===== src/rtl/wb_master_seq.sv =====
`default_nettype none
// ============================================================================
// Module   : wb_master_seq
// Purpose  : Wishbone classic initiator. Accepts one read/write command on a
//            valid/ready request port, runs exactly one WB cycle for it, and
//            returns read data plus a timeout status on a valid/ready
//            response port. One command is outstanding at a time.
// Ports    : clk, rst_n             - clock, async active-low reset
//            req_val/req_rdy        - command handshake
//            req_we/adr/sel/dat     - command fields
//            rsp_val/rsp_rdy        - response handshake
//            rsp_dat/rsp_err        - read data (0 for writes) / timeout flag
//            wbm_*                  - Wishbone classic initiator port
//            busy                   - high whenever the FSM is not idle
// Revision : 1.0 - initial release
// ============================================================================
module wb_master_seq #(
    parameter int TIMEOUT = 255,
    parameter int CNT_W   = 8
) (
    input  logic        clk,
    input  logic        rst_n,
    input  logic        req_val,
    output logic        req_rdy,
    input  logic        req_we,
    input  logic [31:0] req_adr,
    input  logic [3:0]  req_sel,
    input  logic [31:0] req_dat,
    output logic        rsp_val,
    input  logic        rsp_rdy,
    output logic [31:0] rsp_dat,
    output logic        rsp_err,
    output logic        wbm_cyc_o,
    output logic        wbm_stb_o,
    output logic        wbm_we_o,
    output logic [3:0]  wbm_sel_o,
    output logic [31:0] wbm_adr_o,
    output logic [31:0] wbm_dat_o,
    input  logic        wbm_ack_i,
    input  logic [31:0] wbm_dat_i,
    output logic        busy
);

    typedef enum logic [1:0] {
        ST_IDLE = 2'd0,
        ST_BUS  = 2'd1,
        ST_RESP = 2'd2
    } state_t;

    // Counter value on the last permitted bus cycle before abort.
    localparam logic [CNT_W-1:0] C_CNT_LAST = CNT_W'(TIMEOUT - 1);

    state_t            state_q, state_d;
    logic              cyc_q, cyc_d;
    logic              we_q, we_d;
    logic [3:0]        sel_q, sel_d;
    logic [31:0]       adr_q, adr_d;
    logic [31:0]       dat_q, dat_d;
    logic [CNT_W-1:0]  cnt_q, cnt_d;
    logic [31:0]       rsp_dat_q, rsp_dat_d;
    logic              rsp_err_q, rsp_err_d;
    logic              timeout_hit;

    assign timeout_hit = (TIMEOUT != 0) && (cnt_q == C_CNT_LAST);

    always_comb begin
        state_d   = state_q;
        cyc_d     = cyc_q;
        we_d      = we_q;
        sel_d     = sel_q;
        adr_d     = adr_q;
        dat_d     = dat_q;
        cnt_d     = cnt_q;
        rsp_dat_d = rsp_dat_q;
        rsp_err_d = rsp_err_q;

        case (state_q)
            ST_IDLE: begin
                if (req_val) begin
                    we_d    = req_we;
                    sel_d   = req_sel;
                    adr_d   = req_adr;
                    dat_d   = req_dat;
                    cyc_d   = 1'b1;
                    cnt_d   = '0;
                    state_d = ST_BUS;
                end
            end
            ST_BUS: begin
                cnt_d = cnt_q + CNT_W'(1);
                // Ack is tested first so it wins over a coincident timeout.
                if (wbm_ack_i) begin
                    cyc_d     = 1'b0;
                    rsp_dat_d = we_q ? 32'h0 : wbm_dat_i;
                    rsp_err_d = 1'b0;
                    state_d   = ST_RESP;
                end else if (timeout_hit) begin
                    cyc_d     = 1'b0;
                    rsp_dat_d = 32'hFFFF_FFFF;
                    rsp_err_d = 1'b1;
                    state_d   = ST_RESP;
                end
            end
            ST_RESP: begin
                // Going back to IDLE first guarantees no accept in this cycle.
                if (rsp_rdy) begin
                    state_d = ST_IDLE;
                end
            end
            default: begin
                cyc_d   = 1'b0;
                state_d = ST_IDLE;
            end
        endcase
    end

    always_ff @(posedge clk or negedge rst_n) begin
        if (!rst_n) begin
            state_q   <= ST_IDLE;
            cyc_q     <= 1'b0;
            we_q      <= 1'b0;
            sel_q     <= 4'h0;
            adr_q     <= 32'h0;
            dat_q     <= 32'h0;
            cnt_q     <= '0;
            rsp_dat_q <= 32'h0;
            rsp_err_q <= 1'b0;
        end else begin
            state_q   <= state_d;
            cyc_q     <= cyc_d;
            we_q      <= we_d;
            sel_q     <= sel_d;
            adr_q     <= adr_d;
            dat_q     <= dat_d;
            cnt_q     <= cnt_d;
            rsp_dat_q <= rsp_dat_d;
            rsp_err_q <= rsp_err_d;
        end
    end

    assign req_rdy   = (state_q == ST_IDLE);
    assign rsp_val   = (state_q == ST_RESP);
    assign busy      = (state_q != ST_IDLE);
    assign rsp_dat   = rsp_dat_q;
    assign rsp_err   = rsp_err_q;
    assign wbm_cyc_o = cyc_q;
    assign wbm_stb_o = cyc_q;
    assign wbm_we_o  = we_q;
    assign wbm_sel_o = sel_q;
    assign wbm_adr_o = adr_q;
    assign wbm_dat_o = dat_q;

endmodule
`default_nettype wire


===== config.mk =====
export PLATFORM = ihp-sg13g2
export DESIGN_NAME = wb_master_seq
export DESIGN_NICKNAME = d
export VERILOG_FILES = /design/src/rtl/wb_master_seq.sv
export SDC_FILE = /design/constraint.sdc
export NUM_CORES = 1
export LEC_CHECK = 0
export CORE_MARGIN = 20
export CORE_UTILIZATION = 55
export DETAILED_ROUTE_END_ITERATION = 7
export DONT_BUFFER_PORTS = 1
export PLACE_DENSITY = 0.82
export SLEW_MARGIN = 40
export SYNTH_ARGS = -nofsm -noshare
export SYNTH_HDL_FRONTEND = slang
export SYNTH_SLANG_ARGS = --single-unit

===== constraint.sdc =====
create_clock -name clk -period 0.9 [get_ports clk]
set_input_delay 0.045 -clock clk [delete_from_list [all_inputs] [get_ports clk]]
set_output_delay 0.045 -clock clk [all_outputs]
set_load 0.05 [all_outputs]

==> results of run 1 <==
## cell families (layout without fill, tap and decap cells)
group / count (synthesis) / in the layout
muxes: 72 / 72
buffers and inverters: 60 / 380
DFF: 113 / 113
and+or+nand+nor: 36 / 36
AOI/OAI and AO/OA: 78 / 78
## repair_timing
item / CTS / global route
pin swaps: 40 / 13
endpoints found under the hold margin: 225 / 128
gates resized for setup: 68 / 125
setup buffers: 12 / 6
cloned: 0 / 0
endpoints found under the setup margin: 84 / 210
## cells in the mapped netlist
master | instances | area share
buf_1 | 5 | 0.0042
nor3_2 | 1 | 0.0019
or2_1 | 2 | 0.0021
nand2b_1 | 3 | 0.0032
nor2b_2 | 1 | 0.0015
buf_2 | 3 | 0.0032
or3_2 | 1 | 0.0017
or2_2 | 1 | 0.0013
buf_16 | 7 | 0.037
nand3_1 | 6 | 0.0063
mux2_1 | 72 | 0.15
nand2_2 | 2 | 0.0025
buf_4 | 1 | 0.0017
o21ai_1 | 7 | 0.0074
a21oi_2 | 1 | 0.0017
and2_1 | 1 | 0.0011
and4_1 | 1 | 0.0017
inv_1 | 39 | 0.025
buf_8 | 4 | 0.011
a21oi_1 | 66 | 0.070
nand4_1 | 3 | 0.0038
dfrbpq_1 | 113 | 0.64
nand2_1 | 10 | 0.0084
nor2_1 | 4 | 0.0034
a22oi_1 | 4 | 0.0050
inv_2 | 1 | 0.00084
## worst max path at each step
stage | startpoint | to | slack (ns)
floorplan | state_q[1]$_DFFE_PN0P_ | wbm_we_o$_DFFE_PN0P_ | -0.13
global placement | cnt_q[0]$_DFFE_PN0P_ | rsp_dat[19]$_DFFE_PN0P_ | -0.01
detailed placement | state_q[1]$_DFFE_PN0P_ | wbm_dat_o[17]$_DFFE_PN0P_ | -0.21
CTS | state_q[1]$_DFFE_PN0P_ | wbm_we_o$_DFFE_PN0P_ | -0.09
global route | state_q[1]$_DFFE_PN0P_ | wbm_dat_o[4]$_DFFE_PN0P_ | -0.16
finish | state_q[1]$_DFFE_PN0P_ | wbm_dat_o[4]$_DFFE_PN0P_ | -0.11
## flip-flops by register name, summed over array words and instances, names as in the netlist
name,count
cnt_q,8
wbm_cyc_o,1
state_q,2
wbm_sel_o,4
wbm_adr_o,32
rsp_err,1
rsp_dat,32
wbm_dat_o,32
wbm_we_o,1
## per-stage QoR
| stage | cell area, µm² | hold slack (ns) | setup TNS, ns |
|---|---|---|---|
| final | 13000 | -0.273 | -5.48 |
| after floorplan | 8620 | 0.117 | -8.65 |
| after CTS | 12700 | -0.255 | -5.46 |
| after global routing | 13000 | -0.251 | -9.98 |
| after detailed placement | 9480 | 0.132 | -2.43 |
| after global placement | 9470 | 0.121 | -0.0928 |
## routing by layer
| layer | wire length, µm | part of all wire | vias up |
|---|---|---|---|
| Metal3 | 8380 | 0.33 | 196 |
| Metal1 | - | - | 1956 |
| Metal2 | 15300 | 0.61 | 2062 |
| Metal5 | 7 | 0.00028 | - |
| Metal4 | 1570 | 0.062 | 2 |
## report_power, final
part	switching (µW)	total (µW)	internal [µW]
combinational	6770	10900	4160
clock	1660	4350	2690
sequential	993	11100	10100
total	9430	26300	16900
## placed cells by master (no fill, tap or decap)
cell,synthesis,layout
dfrbpq_2,0,5
or2_1,2,1
nor2_1,4,3
or2_2,1,2
nand2_1,10,7
a21oi_1,66,29
o21ai_1,7,7
nand2b_2,0,1
nand2_2,2,5
buf_8,4,30
mux2_1,72,72
inv_1,39,53
nand4_1,3,3
a21oi_2,1,38
dfrbpq_1,113,108
and2_1,1,1
nor2_2,0,1
nor3_2,1,1
buf_1,5,35
a22oi_1,4,4
or3_2,1,1
inv_4,0,2
nand2b_1,3,2
buf_4,1,44
nor2b_2,1,1
nand3_1,6,6
dlygate4sd3_1,0,103
buf_2,3,105
buf_16,7,8
and4_2,0,1
## critical path, stage by stage (launching register included)
cell and delay, ns:
dfrbpq_2 0.21, or2_2 0.16, inv_4 0.04, nand2_2 0.06, buf_8 0.10, buf_4 0.09, buf_16 0.08, mux2_1 0.16
## final cells by class
type                            instances  area [µm²]  share of cell area
Sequential cell                       113        5540               0.425
Clock inverter                         15        81.6             0.00626
Clock buffer                           49         856              0.0657
Inverter                               40         229              0.0175
Multi-Input combinational cell        186        2590               0.198
Timing Repair Buffer                  276        3740               0.287
==> reports/metrics.cfg, run 1 <==
[die]
initial_core_util = 0.570
num_rows = 32
num_io_pins = 213
die-area_um2 = 27300
die_x_um = 165
n_tap_cell = 0
die_h_um = 165
design.core.area_um2 = 15100

[yosys]
synth_comb_area_leader = multiplexers
ys_seq_area_frac = 0.643
ys_types = 26
yosys_register_bits = 113
netlist_area_um2 = 8610
synth_compound_area_frac = 0.0837
synth_nets = 465
synth-simple-area-share = 0.0388
muxShareOfSynthArea = 0.152
synthCells = 359
syn_area_per_cell_um2 = 24.0
yosys.area_share.xor_xnor = 0
yosys_warnings = 1

[clock_tree]
tritoncts.num_buffers = 49
path_clk_slew_ns = 0.04
tritoncts = done
cts.htree.levels = 5
cts_hold_buf = 103
clock_latency_ns = 0.43
clkSinkCount = 113
clock-root-buffer = buf_4
clk_path_buf_depth = 3

[setup_path]
reg2reg_from = state_q[1]$_DFFE_PN0P_
r2r_cells = 7
r2r_setup_slack_ns = -0.11
worstPathArrival_ns = 1.30
cp-end-kind = register
cp_max_fo = 8
critPathKind = register to register
rr_endpoint = wbm_dat_o[4]$_DFFE_PN0P_
cp_data_required_time_ns = 1.20
cp-start-kind = register

[placement]
placed_cells = 497
dp_hpwl_um = 14500
io_buffers = 0
gp_congestion = 0.608
dp_slack_ns = -0.211

[routing]
routed_wl_um = 25200
drt-vias-per-instance = 6.21
vias = 4216
post_drt_wl_per_cell_um = 37.2
drcViolationCount = 0
drtPass1Iterations = 4
ant_nets = 0
drt_iter0_drc = 297

[sta]
fmax_mhz = 993
finalCriticalPeriod_ns = 1.01
drv_fanout = 1
maxSlewViolCount = 0
fin_hold_ws_ns = -0.273
fin_ws_ns = -0.107
max-slew-margin-rel = 0.901
min_period_over_period = 1.12
tightest_slew_ns = 0.249
hold_viol = 124
worst_clock_skew_ns = 0.0124
rsz0062_at_grt = yes
finalSetupViolCount = 100

[run_status]
violations = hold timing, fanout limit, setup timing
status = complete, but fails checks

[global_route]
grt_pass1_vias = 4184
use_metal2 = 0.351
track_usage = 0.117
antenna_found_initial = 0
grt_busiest_layer = Metal2
grt_max_degree = 114
gr-total-overflow = 0
grt_pass1_wl_um = 34400
grt_use_metal3 = 0.139
grt.metal4_usage = 0.00608

[hold_path]
min_path_type = input pin to asynchronous set/reset pin

[final_layout]
drive_above_1_share = 0.361
finalNonFillerCells = 679
area_delta_synth_final_pct = 51.5
fill_cells = 399
utilization = 0.864
nets = 772
antennaDiodeCount = 0

[power_and_ir_drop]
p_leak_uw = 0.288
peakVddDrop_v = 0.0300
p_total_uw = 26300
power_density_nw_per_um2 = 2020

[job]
cap_violations = 0

Power figures use the tool's default switching activity.
==> run 2, diff against run 1 <==
--- a/config.mk
+++ b/config.mk
@@ -6,10 +6,10 @@
 export NUM_CORES = 1
 export LEC_CHECK = 0
 export CORE_MARGIN = 20
-export CORE_UTILIZATION = 55
+export CORE_UTILIZATION = 45
 export DETAILED_ROUTE_END_ITERATION = 7
 export DONT_BUFFER_PORTS = 1
-export PLACE_DENSITY = 0.82
+export PLACE_DENSITY = 0.69
 export SLEW_MARGIN = 40
 export SYNTH_ARGS = -nofsm -noshare
 export SYNTH_HDL_FRONTEND = slang
==> run 2 against run 1 <==
Against the previous run:
- sequential cell count stayed put
- cell count is 2.1% higher
- count of clock-buffer cells in the layout stayed put
- fmax is 2.3% lower
- routed wire length is 0.65% lower
- combinational power is 10% higher
- critical path type unchanged
- the flow still finishes with violations (hold timing, fanout limit, setup timing)
- final area is 5.7% higher
- clock power hardly changed
- largest power group is now combinational cells
==> reports/metrics.cfg, run 2 (synthesis gave the netlist of run 1 again) <==
[final_layout]
drive_above_1_share = 0.385
finalNonFillerCells = 693
final_cell_mix = buf_2, dfrbpq_1, dlygate4sd3_1, mux2_1, inv_1
utilization = 0.756
final_common_cell = buf_2
antennaDiodeCount = 0
nets = 786
area_delta_synth_final_pct = 60.1

[routing]
drcViolationCount = 0
vias = 4097
routed_wl_um = 25100
metal2Wirelength_um = 15700
routed-wl-metal4_um = 652
drtPass1Iterations = 4
drt-vias-per-instance = 5.91
wl_metal3_um = 8760
post_drt_wl_per_cell_um = 36.2
drt_iter0_drc = 266
ant_nets = 0

[clock_tree]
cts.htree.levels = 5
tritoncts = done
clock-root-buffer = buf_4
clk_path_buf_depth = 3
tritoncts.num_buffers = 49
clkSinkCount = 113
cts_hold_buf = 104
path_clk_slew_ns = 0.04
clock_latency_ns = 0.42

[setup_path]
slowest_delay_ns = 0.20
crit_chain = or2_2 > inv_4 > nand2_2 > buf_16 > buf_16 > buf_16 > mux2_1
cp_max_fo = 7
worstPathArrival_ns = 1.32
cp-end-kind = register
cp_data_required_time_ns = 1.19
cp_slowest_cell = dfrbpq_2
critPathKind = register to register
crit_buf_inv = 4
critPathMostFrequentCell = buf_16
cp_top_family = buffers and inverters
cp-start-kind = register

[hold_path]
min_path_type = input pin to asynchronous set/reset pin

[sta]
hold_viol = 113
fin_ws_ns = -0.131
rsz0062_at_grt = yes
min_period_over_period = 1.15
max-slew-margin-rel = 0.926
drv_fanout = 1
worst_clock_skew_ns = 0.0105
fin_hold_ws_ns = -0.266
finalSetupViolCount = 110
tightest_slew_ns = 0.186
finalCriticalPeriod_ns = 1.03
fmax_mhz = 970
maxSlewViolCount = 0
tns_ns = -10.09

[placement]
io_buffers = 0
dp_hpwl_um = 14600
gp_congestion = 0.564
placed_cells = 499

[power_and_ir_drop]
power_density_nw_per_um2 = 1990
seqPwrFrac = 0.402
switching_share = 0.347
switchingPower_uw = 9510
p_int_uw = 17900
peakVddDrop_v = 0.0253
clock_power_share = 0.159
combPwrFrac = 0.439
p_total_uw = 27400
p_leak_uw = 0.453

[global_route]
grt_pass1_vias = 4197
grt_pass1_wl_um = 34200
gr-total-overflow = 0
track_usage = 0.0991
antenna_found_initial = 0
grt_max_degree = 114

[die]
num_rows = 35
initial_core_util = 0.472
die-area_um2 = 31800
die_x_um = 178
n_tap_cell = 0
die_h_um = 178
design.core.area_um2 = 18200
num_io_pins = 213

[run_status]
violations = hold timing, fanout limit, setup timing
status = complete, but fails checks

[job]
cap_violations = 0

## run 2: cell type report
class / count / area (µm²)
Clock inverter: 15 / 81.6
Fill cell: 619 / 4450
Clock buffer: 49 / 856
Multi-Input combinational cell: 186 / 2580
Inverter: 40 / 225
Timing Repair Buffer: 290 / 4490
Sequential cell: 113 / 5550
## run 2: path summary, 6_finish.rpt
| kind | startpoint | to | slack [ns] | cells past startpoint |
|---|---|---|---|---|
| max in group asynchronous | rst_n | wbm_dat_o[29]$_DFFE_PN0P_ | 1.09 | 0 |
| setup / recovery | state_q[1]$_DFFE_PN0P_ | wbm_dat_o[3]$_DFFE_PN0P_ | -0.13 | 7 |
| setup reg to reg | state_q[1]$_DFFE_PN0P_ | wbm_dat_o[3]$_DFFE_PN0P_ | -0.13 | 7 |
| hold reg to reg | rsp_dat[6]$_DFFE_PN0P_ | rsp_dat[6]$_DFFE_PN0P_ | 0.30 | 2 |
| min in group clk | req_adr[20] | wbm_adr_o[20]$_DFFE_PN0P_ | 0.12 | 2 |
| hold / removal | rst_n | rsp_dat[4]$_DFFE_PN0P_ | -0.27 | 0 |
## run 2: power by group through the flow
stage	logic, µW	registers [µW]	clock network, µW
2_1_floorplan	3030	14500	0
3_3_place_gp	8600	10800	0
3_5_place_dp	8750	10800	0
4_1_cts	10700	10800	4330
5_1_grt	12500	11200	4690
6_report	12000	11000	4360
## run 2: repair_timing
action | CTS | global route
setup buffers | 19 | 14
hold endpoints to repair | 225 | 113
pin swaps | 35 | 14
gates cloned | 0 | 0
resized for setup | 103 | 143
setup endpoints to repair | 109 | 214
## run 2: through the flow
step | setup WS, ns | hold WS, ns | cell area, µm²
after floorplan | -0.125 | 0.117 | 8620
after global placement | -0.0727 | 0.126 | 9500
after detailed placement | -0.111 | 0.129 | 9500
after CTS | -0.105 | -0.242 | 13200
after global routing | -0.173 | -0.221 | 13800
final | -0.131 | -0.266 | 13800
## run 2: worst register-to-register path, stage by stage (launching register included)
cell	delay (ns)
dfrbpq_2	0.20
or2_2	0.16
inv_4	0.04
nand2_2	0.08
buf_16	0.11
buf_16	0.08
buf_16	0.07
mux2_1	0.16
## run 2: routing by layer
layer	GRT usage	share of wire
Metal2	0.287	0.62
Metal3	0.125	0.35
Metal4	0.00387	0.026
Metal5	0	0
==> run 3, diff against run 2 <==
--- a/config.mk
+++ b/config.mk
@@ -5,7 +5,6 @@
 export SDC_FILE = /design/constraint.sdc
 export NUM_CORES = 1
 export LEC_CHECK = 0
-export CORE_MARGIN = 20
 export CORE_UTILIZATION = 45
 export DETAILED_ROUTE_END_ITERATION = 7
 export DONT_BUFFER_PORTS = 1
==> run 3 against run 2 <==
Against the previous run:
- the run still ends with hold timing, fanout limit, setup timing unresolved
- first-iteration DRC count rose by 8.3%
- sequential cell count did not move
- combinational power barely moved
- cell count fell by 0.72%
- critical endpoint is now rsp_val
==> reports/metrics.cfg, run 3 (synthesis gave the netlist of run 1 again) <==
[setup_path]
cp_max_fo = 3
cp-start-kind = register
worstPathArrival_ns = 0.98
critPathKind = register to output pin
cp_slowest_cell = dfrbpq_2
cp_data_required_time_ns = 0.85
crit_chain = buf_8 > buf_16 > nor2_2 > buf_8
cp-end-kind = output pin
critPathMostFrequentCell = buf_8
slowest_delay_ns = 0.20

[final_layout]
area_delta_synth_final_pct = 58.3
utilization = 0.727
antennaDiodeCount = 0
drive_above_1_share = 0.385
stdcell_area_um2 = 13600
multiInputGateArea_um2 = 2600
seq_area_um2 = 5540
final_cell_mix = dfrbpq_1, buf_2, dlygate4sd3_1, mux2_1, inv_1
nets = 781
fill_cells = 691

[sta]
fin_ws_ns = -0.121
maxSlewViolCount = 0
tightest_slew_ns = 0.217
max-slew-margin-rel = 0.913
min_period_over_period = 1.13
drv_fanout = 1
fmax_mhz = 980
hold_viol = 113
finalSetupViolCount = 105
fin_hold_ws_ns = -0.271
finalCriticalPeriod_ns = 1.02
rsz0062_at_grt = yes
worst_clock_skew_ns = 0.0114

[clock_tree]
tritoncts.num_buffers = 49
clock-root-buffer = buf_4
cts.htree.levels = 5
path_clk_slew_ns = 0.04
cts_hold_buf = 104
tritoncts = done
clock_latency_ns = 0.43
clk_path_buf_depth = 3
clkSinkCount = 113

[routing]
post_drt_wl_per_cell_um = 35.1
drtPass1Iterations = 4
ant_nets = 0
drt_iter0_drc = 288
wl_metal3_um = 8390
vias = 4150
metal2Wirelength_um = 14500
routed-wl-metal4_um = 1230
drt-vias-per-instance = 6.03
routed_wl_um = 24200
drcViolationCount = 0

[power_and_ir_drop]
peakVddDrop_v = 0.0229
power_density_nw_per_um2 = 1990
p_leak_uw = 0.486

[placement]
placed_cell_area_um2 = 9610
dp_hpwl_um = 14000
gp_congestion = 0.570
io_buffers = 0
dp_slack_ns = -0.0718

[global_route]
grt_max_degree = 114
grt_pass1_wl_um = 33400
track_usage = 0.100
grt_pass1_vias = 4129
gr-total-overflow = 0
antenna_found_initial = 0

[die]
die-area_um2 = 30000
initial_core_util = 0.459
die_h_um = 173
num_rows = 36
n_tap_cell = 0
design.core.area_um2 = 18700
num_io_pins = 213
die_x_um = 173

[run_status]
violations = hold timing, fanout limit, setup timing
status = complete, but fails checks

[job]
cap_violations = 0

[hold_path]
min_path_type = input pin to asynchronous set/reset pin

[run 3: cell count changes in the layout (fill, tap and decap cells not counted), sizes merged]
cell	before	now
buf	235	230
[run 3: metrics by stage]
stage          instances  total power (µW)  hold WS, ns  TNS, ns
2_1_floorplan        359             17500        0.117    -8.65
3_3_place_gp         500             19500        0.121    -2.10
3_5_place_dp         501             19700        0.124    -3.53
4_1_cts              678             25300       -0.258    -7.27
5_1_grt              688             28000       -0.265   -15.01
6_report             688             27100       -0.271    -8.77
[run 3: worst paths after layout]
kind | slack, ns | to | startpoint | cells after the start
max reg2reg | -0.12 | wbm_adr_o[21]$_DFFE_PN0P_ | state_q[1]$_DFFE_PN0P_ | 7
min reg2reg | 0.29 | rsp_dat[22]$_DFFE_PN0P_ | rsp_dat[22]$_DFFE_PN0P_ | 2
min in group clk | 0.12 | wbm_dat_o[7]$_DFFE_PN0P_ | req_dat[7] | 2
max in group asynchronous | 1.08 | wbm_we_o$_DFFE_PN0P_ | rst_n | 0
min | -0.27 | wbm_dat_o[9]$_DFFE_PN0P_ | rst_n | 0
max | -0.12 | rsp_val | state_q[0]$_DFFE_PN0P_ | 4
[run 3: layout make-up]
class	instances	share of cell area
multi-input cells	186	0.191
clock buffers	49	0.0629
flip-flops and latches	113	0.407
repair buffers	285	0.317
clock inverters	15	0.00599
inverters	40	0.0169
[run 3: what timing repair did]
action                                  4_1_cts  5_1_grt
pin swaps                                    13       28
endpoints found under the setup margin       93      213
resized for setup                            60      168
hold endpoints to repair                    226      113
setup buffers                                11       13
[run 3: report_power, final]
part | total (µW) | switching (µW) | internal [µW]
logic | 11800 | 6810 | 4940
clock network | 4330 | 1640 | 2680
registers | 11000 | 927 | 10100
total | 27100 | 9390 | 17700
[run 3: metal layers]
metal	vias up	GRT usage	part of all wire
Metal1	1964	-	-
Metal5	-	0	0.00025
Metal3	176	0.125	0.35
Metal4	2	0.00300	0.051
Metal2	2008	0.294	0.60
[run 3: critical path, delay by kind of cell, from the launching register on]
kind | cells | cell delay (ns)
buffers and inverters | 3 | 0.26
DFF | 1 | 0.20
and+or+nand+nor | 1 | 0.09
